$ cat src/rtl/ps2_rx.sv
// Purpose : PS/2 keyboard receiver; syncs and deglitches the pins, decodes 11-bit frames, emits scan-code bytes.
// Latency : pin edge to filtered edge SYNC_STAGES+FILTER_LEN cycles; valid rises 1 cycle after the filtered stop-bit fall.
// Backpr. : one-byte holding register; a good byte arriving while it is full and not being accepted is dropped (overflow).
//
// Ports:
//   clk, rst           system clock, synchronous active-high reset
//   ps2_clk, ps2_data  raw asynchronous PS/2 pins (idle high)
//   data, valid, ready received byte stream; data is stable while valid && !ready
//   parity_err         one-cycle pulse, frame dropped for bad (non-odd) parity
//   frame_err          one-cycle pulse, frame dropped for stop bit 0 or mid-frame timeout
//   overflow           one-cycle pulse, good byte dropped because the holding register was full
module ps2_rx #(
    parameter int SYNC_STAGES    = 2,
    parameter int FILTER_LEN     = 8,
    parameter int TIMEOUT_CYCLES = 100000
) (
    input  logic       clk,
    input  logic       rst,
    input  logic       ps2_clk,
    input  logic       ps2_data,
    output logic [7:0] data,
    output logic       valid,
    input  logic       ready,
    output logic       parity_err,
    output logic       frame_err,
    output logic       overflow
);

    localparam int FW = $clog2(FILTER_LEN + 1);
    localparam int TW = $clog2(TIMEOUT_CYCLES + 1);
    localparam logic [FW-1:0] FLAST = FW'(FILTER_LEN - 1);
    localparam logic [TW-1:0] TMAX  = TW'(TIMEOUT_CYCLES);

    localparam logic [1:0] S_IDLE   = 2'd0;
    localparam logic [1:0] S_DATA   = 2'd1;
    localparam logic [1:0] S_PARITY = 2'd2;
    localparam logic [1:0] S_STOP   = 2'd3;

    // ---------------- synchronisers (index 0 = clk line, 1 = data line)
    logic [SYNC_STAGES-1:0] clk_sync_q;
    logic [SYNC_STAGES-1:0] dat_sync_q;
    logic [1:0]             sync_lvl;

    always_ff @(posedge clk) begin
        if (rst) begin
            clk_sync_q <= '1;
            dat_sync_q <= '1;
        end else begin
            clk_sync_q <= {clk_sync_q[SYNC_STAGES-2:0], ps2_clk};
            dat_sync_q <= {dat_sync_q[SYNC_STAGES-2:0], ps2_data};
        end
    end

    assign sync_lvl = {dat_sync_q[SYNC_STAGES-1], clk_sync_q[SYNC_STAGES-1]};

    // ---------------- stability filters
    // The counter tracks how many consecutive cycles the synced level has
    // disagreed with the filtered level; any agreement restarts it, so a
    // pulse shorter than FILTER_LEN never reaches the filtered output.
    logic [1:0]    filt_q, filt_d;
    logic [FW-1:0] fcnt_q [2];
    logic [FW-1:0] fcnt_d [2];

    always_comb begin
        for (int i = 0; i < 2; i++) begin
            filt_d[i] = filt_q[i];
            fcnt_d[i] = '0;
            if (sync_lvl[i] != filt_q[i]) begin
                if (fcnt_q[i] == FLAST) begin
                    filt_d[i] = sync_lvl[i];
                end else begin
                    fcnt_d[i] = fcnt_q[i] + 1'b1;
                end
            end
        end
    end

    always_ff @(posedge clk) begin
        if (rst) begin
            filt_q <= 2'b11;
            for (int i = 0; i < 2; i++) fcnt_q[i] <= '0;
        end else begin
            filt_q <= filt_d;
            for (int i = 0; i < 2; i++) fcnt_q[i] <= fcnt_d[i];
        end
    end

    logic clk_prev_q;
    logic fall;
    logic dat_f;

    always_ff @(posedge clk) begin
        if (rst) clk_prev_q <= 1'b1;
        else     clk_prev_q <= filt_q[0];
    end

    assign fall  = clk_prev_q & ~filt_q[0];
    assign dat_f = filt_q[1];

    // ---------------- frame decoder and output register
    logic [1:0]    state_q, state_d;
    logic [2:0]    bit_cnt_q, bit_cnt_d;
    logic [7:0]    shreg_q, shreg_d;
    logic          par_q, par_d;
    logic [TW-1:0] tmo_q, tmo_d;
    logic [7:0]    data_q, data_d;
    logic          valid_q, valid_d;
    logic          pe_q, pe_d;
    logic          fe_q, fe_d;
    logic          ov_q, ov_d;

    always_comb begin
        state_d   = state_q;
        bit_cnt_d = bit_cnt_q;
        shreg_d   = shreg_q;
        par_d     = par_q;
        tmo_d     = tmo_q;
        data_d    = data_q;
        valid_d   = valid_q;
        pe_d      = 1'b0;
        fe_d      = 1'b0;
        ov_d      = 1'b0;

        if (valid_q && ready) valid_d = 1'b0;

        // Saturating inactivity counter, only meaningful mid-frame.
        if (state_q == S_IDLE || fall) tmo_d = '0;
        else if (tmo_q != TMAX)        tmo_d = tmo_q + 1'b1;

        if (fall) begin
            case (state_q)
                S_IDLE: begin
                    if (!dat_f) begin
                        state_d   = S_DATA;
                        bit_cnt_d = 3'd0;
                    end
                end
                S_DATA: begin
                    shreg_d   = {dat_f, shreg_q[7:1]};
                    bit_cnt_d = bit_cnt_q + 3'd1;
                    if (bit_cnt_q == 3'd7) state_d = S_PARITY;
                end
                S_PARITY: begin
                    par_d   = dat_f;
                    state_d = S_STOP;
                end
                default: begin
                    state_d = S_IDLE;
                    // Stop-bit failure takes precedence over parity failure.
                    if (!dat_f) begin
                        fe_d = 1'b1;
                    end else if (^{shreg_q, par_q} == 1'b0) begin
                        pe_d = 1'b1;
                    end else if (!valid_q || ready) begin
                        data_d  = shreg_q;
                        valid_d = 1'b1;
                    end else begin
                        ov_d = 1'b1;
                    end
                end
            endcase
        end else if (state_q != S_IDLE && tmo_q == TMAX) begin
            state_d = S_IDLE;
            fe_d    = 1'b1;
        end
    end

    always_ff @(posedge clk) begin
        if (rst) begin
            state_q   <= S_IDLE;
            bit_cnt_q <= '0;
            shreg_q   <= '0;
            par_q     <= 1'b0;
            tmo_q     <= '0;
            data_q    <= '0;
            valid_q   <= 1'b0;
            pe_q      <= 1'b0;
            fe_q      <= 1'b0;
            ov_q      <= 1'b0;
        end else begin
            state_q   <= state_d;
            bit_cnt_q <= bit_cnt_d;
            shreg_q   <= shreg_d;
            par_q     <= par_d;
            tmo_q     <= tmo_d;
            data_q    <= data_d;
            valid_q   <= valid_d;
            pe_q      <= pe_d;
            fe_q      <= fe_d;
            ov_q      <= ov_d;
        end
    end

    assign data       = data_q;
    assign valid      = valid_q;
    assign parity_err = pe_q;
    assign frame_err  = fe_q;
    assign overflow   = ov_q;

endmodule

$ cat config.mk
export PLATFORM = asap7
export DESIGN_NAME = ps2_rx
export DESIGN_NICKNAME = d
export VERILOG_FILES = /design/src/rtl/ps2_rx.sv
export SDC_FILE = /design/constraint.sdc
export NUM_CORES = 1
export LEC_CHECK = 0
export BUFFER_PORTS_ARGS = -buffer_cell BUFx3_ASAP7_75t_R
export CAP_MARGIN = 20
export CORE_MARGIN = 1.2
export CORE_UTILIZATION = 46
export CORNER = WC
export CTS_BUF_LIST = BUFx4_ASAP7_75t_R BUFx8_ASAP7_75t_R BUFx16f_ASAP7_75t_R
export CTS_CLUSTER_DIAMETER = 15
export DETAILED_ROUTE_END_ITERATION = 7
export PLACE_DENSITY = 0.68
export SETUP_SLACK_MARGIN = 2.0
export SYNTH_ARGS = -nofsm -noshare
export SYNTH_HDL_FRONTEND = slang
export SYNTH_SLANG_ARGS = --single-unit
$ cat constraint.sdc
# times in ps, capacitances in fF
create_clock -name clk -period 710 [get_ports clk]
set_clock_uncertainty 20 [all_clocks]
set_input_delay 71 -clock clk [delete_from_list [all_inputs] [get_ports clk]]
set_output_delay 71 -clock clk [all_outputs]
set_load 1 [all_outputs]
==> impl_metrics.tcl, run 1 <==
set metrics [dict create \
    clock_latency_ps 89 \
    syn-cell-area_um2 38.0 \
    postCtsSetupRepairBufs 0 \
    rsz0062_at_grt "no" \
    grt_start_max_net_pins 18 \
    antennaDiodeCount 0 \
    fill_cells 426 \
    clock_path_buffers 2 \
    numCtsBuffers 9 \
    grt_usage_pct 4.96 \
    cp-end-kind "flop" \
    gp_congestion 0.545 \
    cts.clk_slew.worst_paths_ps 31 \
    area_growth_pct 8.13 \
    final_hold_viol_count 0 \
    ys_types 26 \
    slew_headroom_pct 34.6 \
    dieWidth_um 11.5 \
    crit_path_max_fanout 7 \
    drc 0 \
    critical-path-top-delay-family "simple AND/OR/NAND/NOR gates" \
    cts-root-buf "BUFx4" \
    vias_per_cell 5.97 \
    dr.first_iter.drc_count 53 \
    dpl.hpwl_um 359 \
    static-leakage-power_nw 542 \
    netlist_instances 292 \
    syn_area_per_cell_um2 0.130 \
    cap_violations 0 \
    layout-drive-gt1-share_pct 30.4 \
    portBuffers 16 \
    postRouteAntennaNets 0 \
    top_level_ports 17 \
    setup_ws_ps 174 \
    dieArea_um2 132 \
    numClockSinks 58 \
    crit_path_top_delay_cell "OR5x1" \
    syn-num-nets 297 \
    core_area_um2 80.4 \
    die_h_um 11.5 \
    finalNetCount 299 \
    synth-seq-area-share_pct 44.5 \
    max_stage_delay_ps 110 \
    first_pass_iters 4 \
    crit_buf_inv 0 \
    m3_length_um 231 \
    drv_slew 0 \
    layout_min_cycle_time_ps 536 \
    tns_ps 0 \
    grt_pass1_wl_um 872 \
    crit_top_cell "OR5x1" \
    routedWlPerCell_um 1.39 \
    whs_ps 12.0 \
    vias 2179 \
    hp-class "in2reg" \
    fmax_mhz 1860 \
    wl_m4_um 24 \
    finalCritPeriodShare_pct 75.5 \
    htree_num_levels 3 \
    cp.required_ps 758 \
    finalSetupViolations 0 \
    crit_chain "OR5x1, OR5x1, OR4x1, NOR2x1, XNOR2x1, AND2x4" \
    power_density_nw_per_um2 3300 \
    cts_tree "done" \
    m2_length_um 233 \
    ys.warnings.count 1 \
    core.rowCount 33 \
    initial_core_util_pct 47.3 \
    finalWirelength_um 507 \
    cp.arrival_ps 585 \
    synth.ff_latch_count 58 \
    status "finished clean" \
    crit_type "reg2reg" \
    ir_drop_uv 1200 \
    tightest_slew_ps 209 \
    start_kind "flop" \
    grt_overflow 0 \
    grt_pass1_vias 2105 \
    place_worst_setup_slack_ps 175 \
]
[power by group]
group	leakage, nW	switching [mW]	internal (mW)
Clock	27.5	0.0276	0.0287
Sequential	151	0.000224	0.0762
Combinational	363	0.00116	0.00111
Total	542	0.0290	0.106
[stage by stage]
stage / instances / cell area [um^2] / util, % / total power, mW
final: 365 / 41.1 / 51.2 / 0.136
after global routing: 365 / 41.1 / 51.2 / 0.139
after CTS: 365 / 41.1 / 51.2 / 0.136
after detailed placement: 345 / 39.2 / 48.7 / 0.0818
after global placement: 345 / 39.2 / 48.7 / 0.0818
after floorplan: 292 / 38.0 / - / 0.0814
[cell families (layout without fill, tap and decap cells)]
kind of cell | after synthesis | after routing | synth area share [%]
and+or+nand+nor | 109 | 109 | 26.0
buffers and inverters | 67 | 74 | 10.2
DFF | 58 | 58 | 44.5
AOI/OAI and AO/OA | 42 | 42 | 12.5
xor gates and xnor gates | 16 | 16 | 6.83
[synth_stat cells (all sizes together)]
master	n	area (um^2)
OR3	21	1.84
NOR2	9	0.787
NAND2	24	2.10
OR2	6	0.525
AND2	11	1.02
INV	37	1.62
AO21	6	0.525
OAI21	8	0.933
XNOR2	9	1.47
AOI211	1	0.175
OAI22	1	0.146
AND4	4	0.408
BUF	30	2.25
OA21	5	0.510
XOR2	7	1.12
AND5	2	0.233
AND3	23	2.01
OR5	4	0.467
DFFHQN	58	16.9
OA211	18	2.10
AOI21	3	0.350
OR4	5	0.510
[state kept, by name, summed over array words and instances (netlist names)]
name	cells
valid	1
state_q	2
tmo_q	17
bit_cnt_q	3
parity_err	1
filt_q	2
clk_sync_q	2
shreg_q	8
data	8
fcnt_q	8
frame_err	1
overflow	1
clk_prev_q	1
par_q	1
dat_sync_q	2
[repair_timing]
action	CTS	global route
gates resized for setup	0	0
endpoints found under the setup margin	0	0
hold buffers	4	0
endpoints found under the hold margin	5	0
[worst reg2reg max path: stages (launching register included)]
cell and delay, ps:
DFFHQNx1 108, OR5x1 96, OR5x1 110, OR4x1 83, NOR2x1 32, XNOR2x1 38, AND2x4 32
[per-layer routing]
metal | share of wire, % | GRT usage, %
M2 | 46 | 11.3
M3 | 46 | 9.11
M4 | 4.7 | 1.80
M5 | 3.6 | 2.19
M6 | 0 | 0
M7 | 0 | 0
[area by class of cell]
cell class              count  area [um^2]  area share (%)
flip-flops and latches     58         16.9            41.1
multi-input cells         167         17.2            41.9
repair buffers             21         1.76            4.29
inverters                  37         1.62            3.94
clock buffers              11         1.34            3.26
clock inverters             5        0.306           0.745
well taps                  66         1.92            4.68
[layout by cell type (no fill, tap or decap), drive strengths merged, types with 2 or more instances in the layout]
cell / n
AND5: 2
OR5: 4
XNOR2: 9
OA21: 5
OA211: 18
OR4: 5
OR3: 21
OAI21: 8
NAND2: 24
AO21: 6
OR2: 6
DFFHQN: 58
XOR2: 7
AND4: 4
INV: 42
AND2: 11
NOR2: 9
AND3: 23
BUF: 32
AOI21: 3
[worst paths after layout]
check / cells after the start / to / startpoint / slack [ps]
setup / recovery: 6 / tmo_q[16]$_SDFFE_PP0P_ / tmo_q[0]$_SDFFE_PP0P_ / 174
hold / removal: 3 / bit_cnt_q[1]$_SDFFE_PP0P_ / rst / 12
setup reg to reg: 6 / tmo_q[16]$_SDFFE_PP0P_ / tmo_q[0]$_SDFFE_PP0P_ / 174
hold reg to reg: 1 / clk_sync_q[1]$_SDFF_PP1_ / clk_sync_q[0]$_SDFF_PP1_ / 48
(Power assumes the default switching activity.)
==> run 2: changes to the inputs <==
Clock period 710 ps to 550 ps, I/O delays scaled along.
==> run 2 against run 1 <==
Net effect: register-to-register slack worse by 110 ps; non-clock buffer count increased by 8; worst hold slack worse by 2.7 ps; worst setup slack got worse by 110 ps; combinational power up 45%; die area did not move; maximum frequency rose by 9.2%.
==> impl_metrics.tcl, run 2 (synthesis gave the netlist of run 1 again) <==
set metrics [dict create \
    status "finished clean" \
    instances_no_fill 373 \
    tns_ps 0 \
    portBuffers 16 \
    rsz0062_at_grt "no" \
    crit_type "reg2reg" \
    cp.required_ps 599 \
    largest_reg_flops 17 \
    first_pass_iters 4 \
    drc 0 \
    cp.arrival_ps 541 \
    htree_num_levels 3 \
    initial_core_util_pct 47.3 \
    tightest_slew_ps 237 \
    area_growth_pct 9.90 \
    hp-start "ready" \
    m2_length_um 235 \
    ff2ff_path_depth 6 \
    dr.first_iter.drc_count 41 \
    cts_resized 0 \
    hp-class "in2reg" \
    ir_drop_uv 1390 \
    static-leakage-power_nw 553 \
    vias 2254 \
    grt_usage_pct 4.89 \
    cts_tree "done" \
    postRouteAntennaNets 0 \
    placedCellCount 348 \
    grt_pass1_vias 2076 \
    layout-drive-gt1-share_pct 32.2 \
    finalWirelength_um 505 \
    antennaDiodeCount 0 \
    dieArea_um2 132 \
    r2r-start "tmo_q[1]$_SDFFE_PP0P_" \
    cts-root-buf "BUFx4" \
    grt_start_max_net_pins 24 \
    cp-end-kind "flop" \
    wl_m4_um 28 \
    core.rowCount 33 \
    reg2reg_slack_ps 59 \
    slew_headroom_pct 25.8 \
    crit_path_max_fanout 5 \
    hold_end "valid$_SDFF_PP0_" \
    final_cell_mix "DFFHQNx1 (58), INVx1 (37), NAND2x1 (24)" \
    dpl.hpwl_um 356 \
    drv_slew 0 \
    r2r-end "tmo_q[16]$_SDFFE_PP0P_" \
    cap_violations 0 \
    start_kind "flop" \
    place_worst_setup_slack_ps 58.6 \
    gp_congestion 0.550 \
    cts.clk_slew.worst_paths_ps 31 \
    finalNetCount 307 \
    routedWlPerCell_um 1.35 \
    dieWidth_um 11.5 \
    top_level_ports 17 \
    hold_depth 4 \
    layout_min_cycle_time_ps 491 \
    clock_latency_ps 88 \
    numClockSinks 58 \
    numCtsBuffers 9 \
    vias_per_cell 6.04 \
    die_h_um 11.5 \
    finalSetupViolations 0 \
    regMostFlops "tmo_q" \
    layout.cells.most_common "DFFHQNx1" \
    clock_path_buffers 2 \
    power_density_nw_per_um2 4260 \
    final_hold_viol_count 0 \
    setup_ws_ps 58.7 \
    fmax_mhz 2040 \
    core_area_um2 80.4 \
    m3_length_um 229 \
    grt_overflow 0 \
    grt_pass1_wl_um 861 \
    finalCritPeriodShare_pct 89.3 \
]
run 2: cell types whose count changed in the layout (fill, tap and decap cells not counted):
cell     previous run  this run
BUFx16f             1         0
BUFx4              10         9
INVx3               1         4
BUFx2               5        13
BUFx8               0         3
INVx2               4         0
run 2: worst max-delay path by stage:
| stage | from | to | slack (ps) | cells past startpoint |
|---|---|---|---|---|
| after global routing | tmo_q[1]$_SDFFE_PP0P_ | tmo_q[16]$_SDFFE_PP0P_ | 47 | 6 |
| after CTS | tmo_q[1]$_SDFFE_PP0P_ | tmo_q[16]$_SDFFE_PP0P_ | 58 | 6 |
| final | tmo_q[1]$_SDFFE_PP0P_ | tmo_q[16]$_SDFFE_PP0P_ | 59 | 6 |
| after detailed placement | tmo_q[1]$_SDFFE_PP0P_ | tmo_q[16]$_SDFFE_PP0P_ | 59 | 6 |
| after global placement | tmo_q[1]$_SDFFE_PP0P_ | tmo_q[16]$_SDFFE_PP0P_ | 65 | 6 |
| after floorplan | tmo_q[0]$_SDFFE_PP0P_ | tmo_q[16]$_SDFFE_PP0P_ | 30 | 7 |
run 2: per-layer routing:
| metal | GRT usage, % | part of all wire [%] | vias up |
|---|---|---|---|
| M1 | - | - | 970 |
| M2 | 11.2 | 47 | 1198 |
| M3 | 8.93 | 45 | 73 |
| M4 | 2.33 | 5.5 | 13 |
| M5 | 1.61 | 2.4 | 0 |
| M6 | 0 | 0 | 0 |
| M7 | 0 | 0 | - |
run 2: timing repair:
| item | 4_1_cts | 5_1_grt |
|---|---|---|
| setup buffers | 0 | 0 |
| hold buffers | 6 | 3 |
| hold endpoints to repair | 9 | 3 |
run 2: power by group:
part	switching, mW	total (mW)	internal, mW	leakage [nW]
Sequential	0.000296	0.0988	0.0984	151
Clock	0.0356	0.0752	0.0396	29.0
Combinational	0.00164	0.00381	0.00179	373
run 2: final cells by class:
cell class,instances,area [um^2]
Fill cell,432,38.6
Timing Repair Buffer,29,2.35
Inverter,37,1.62
Sequential cell,58,16.9
Clock inverter,4,0.292
Tap cell,66,1.92
Clock buffer,12,1.44
Multi-Input combinational cell,167,17.2
run 2: metrics by stage:
step	util [%]	area, um^2	power, mW	hold WS, ps
finish	52.0	41.8	0.178	9.26
floorplan	-	38.0	0.105	45.8
CTS	51.7	41.6	0.179	0.967
global placement	49.0	39.4	0.106	48.2
detailed placement	49.0	39.4	0.106	48.6
global route	52.0	41.8	0.183	8.45
run 2: critical path, cell delays in order (launching register included):
cell	delay [ps]
DFFHQNx1	103
OR5x1	79
OR5x1	92
OR4x1	78
NOR2x1	31
XNOR2x1	38
AND2x4	32
==> run 3: changes to the inputs <==
Settings changed: CORE_MARGIN 1.2 to 1, CORE_UTILIZATION 46 to 60, PLACE_DENSITY 0.68 to 0.84.
==> run 3 against run 2 <==
Net effect: utilization rose by 15 points; combinational power decreased by 7.3%; cell count fell by 2.9%; first-iteration DRC count fell by 2.4%; maximum frequency shrank 4.4%; final area decreased by 1.5%; largest cell class unchanged; via count down 1.9%; worst setup slack lost 23 ps; worst hold slack got worse by 4.8 ps; wire length is 1.8% lower; clock-buffer cell count is 1 higher.
==> impl_metrics.tcl, run 3 (synthesis gave the netlist of run 1 again) <==
set metrics [dict create \
    status "finished clean" \
    grt_pass1_vias 2081 \
    max_stage_delay_ps 107 \
    drv_slew 0 \
    vias_per_cell 6.11 \
    die_h_um 9.96 \
    dr.first_iter.drc_count 40 \
    layout.cells.most_common "DFFHQNx1" \
    r2r-end "tmo_q[16]$_SDFFE_PP0P_" \
    tightest_slew_ps 225 \
    tns_ps 0 \
    gp_congestion 0.523 \
    numCtsBuffers 9 \
    multi_input_area_um2 17.2 \
    numClockSinks 58 \
    core_area_um2 61.7 \
    hp-class "in2reg" \
    final_cell_mix "DFFHQNx1 (58), INVx1 (37), NAND2x1 (24)" \
    dpl_cell_area_um2 39.1 \
    cp-end-kind "flop" \
    dieArea_um2 99.2 \
    cp.required_ps 598 \
    reg2reg_slack_ps 36 \
    vias 2212 \
    cts_resized 0 \
    start_kind "flop" \
    dieWidth_um 9.96 \
    fmax_mhz 1950 \
    cap_violations 0 \
    core.rowCount 29 \
    final_hold_viol_count 0 \
    top_level_ports 17 \
    drc 0 \
    ir_drop_uv 1040 \
    power.total_mw 0.172 \
    slew_headroom_pct 29.6 \
    htree_num_levels 3 \
    crit_path_top_delay_cell "OR5x1" \
    portBuffers 16 \
    static-leakage-power_nw 546 \
    grt_overflow 0 \
    cp.arrival_ps 561 \
    finalCritPeriodShare_pct 93.4 \
    grt_start_max_net_pins 23 \
    hp-start "rst" \
    area_growth_pct 8.29 \
    layout_min_cycle_time_ps 514 \
    cts-root-buf "BUFx4" \
    postRouteAntennaNets 0 \
    initial_core_util_pct 61.6 \
    m3_length_um 232 \
    clock_latency_ps 87 \
    ff2ff_path_depth 6 \
    finalNetCount 304 \
    wl_m4_um 30 \
    r2r-start "tmo_q[2]$_SDFFE_PP0P_" \
    grt_pass1_wl_um 854 \
    clock_path_buffers 2 \
    crit_buf_inv 0 \
    first_pass_iters 4 \
    hold_end "frame_err$_SDFF_PP0_" \
    final-seq-area_um2 16.9 \
    final_area_um2 41.2 \
    routedWlPerCell_um 1.37 \
    hold_depth 3 \
    fill_cells 313 \
    crit_chain "OR5x1, OR5x1, OR4x1, NOR2x1, XNOR2x1, AND2x4" \
    finalSetupViolations 0 \
    layout-drive-gt1-share_pct 31.6 \
    antennaDiodeCount 0 \
    regMostFlops "tmo_q" \
    crit_type "reg2reg" \
    dpl.hpwl_um 354 \
    m2_length_um 216 \
    crit_top_cell "OR5x1" \
    cts.clk_slew.worst_paths_ps 29 \
    grt_usage_pct 6.71 \
    critical-path-top-delay-family "simple AND/OR/NAND/NOR gates" \
    cts.hold.buffers_added 6 \
    postCtsSetupRepairBufs 0 \
    cts_tree "done" \
    finalWirelength_um 496 \
    largest_reg_flops 17 \
    rsz0062_at_grt "no" \
    crit_path_max_fanout 7 \
    utilization_pct 66.7 \
    power_density_nw_per_um2 4170 \
]
run 3: cell types whose count changed in the layout (fill, tap and decap cells not counted):
cell   previous run  this run
BUFx2            13        10
BUFx4             9        12
INVx3             4         0
BUFx8             3         1
INVx2             0         3
run 3: worst reg2reg max path, stage by stage, from the launching register on:
cell	delay, ps
DFFHQNx1	100
OR5x1	82
OR5x1	107
OR4x1	84
NOR2x1	32
XNOR2x1	38
AND2x4	32
run 3: worst max-delay path by stage:
stage                     depth (start not counted)                     end                  start  slack [ps]
after global placement                            6  tmo_q[16]$_SDFFE_PP0P_  tmo_q[3]$_SDFFE_PP0P_          47
final                                             6  tmo_q[16]$_SDFFE_PP0P_  tmo_q[2]$_SDFFE_PP0P_          36
after CTS                                         6  tmo_q[16]$_SDFFE_PP0P_  tmo_q[2]$_SDFFE_PP0P_          36
after global routing                              6  tmo_q[16]$_SDFFE_PP0P_  tmo_q[2]$_SDFFE_PP0P_          23
after detailed placement                          6  tmo_q[16]$_SDFFE_PP0P_  tmo_q[2]$_SDFFE_PP0P_          37
after floorplan                                   7  tmo_q[16]$_SDFFE_PP0P_  tmo_q[0]$_SDFFE_PP0P_          30
run 3: power breakdown:
group	internal [mW]	switching [mW]	total (mW)
Combinational	0.00158	0.00158	0.00353
Sequential	0.0984	0.000298	0.0989
Clock	0.0363	0.0328	0.0691
run 3: area by class of cell:
class	instances	share of cell area (%)
Inverter	37	3.93
Sequential cell	58	41.1
Timing Repair Buffer	26	5.17
Multi-Input combinational cell	167	41.9
Tap cell	58	4.11
Clock buffer	13	3.40
Clock inverter	3	0.425
run 3: per-layer routing:
layer,part of all wire (%),track usage [%]
M5,3.2,2.85
M6,0,0
M7,0,0
M2,44,14.8
M4,6.0,2.77
M3,47,12.5
run 3: through the flow:
stage / worst slack [ps] / hold WS, ps / cells
after floorplan: 30.2 / 45.8 / 292
after global placement: 47.1 / 47.9 / 340
after detailed placement: 36.8 / 48.4 / 340
after CTS: 35.7 / 2.31 / 362
after global routing: 23.3 / 1.29 / 362
final: 36.1 / 4.50 / 362
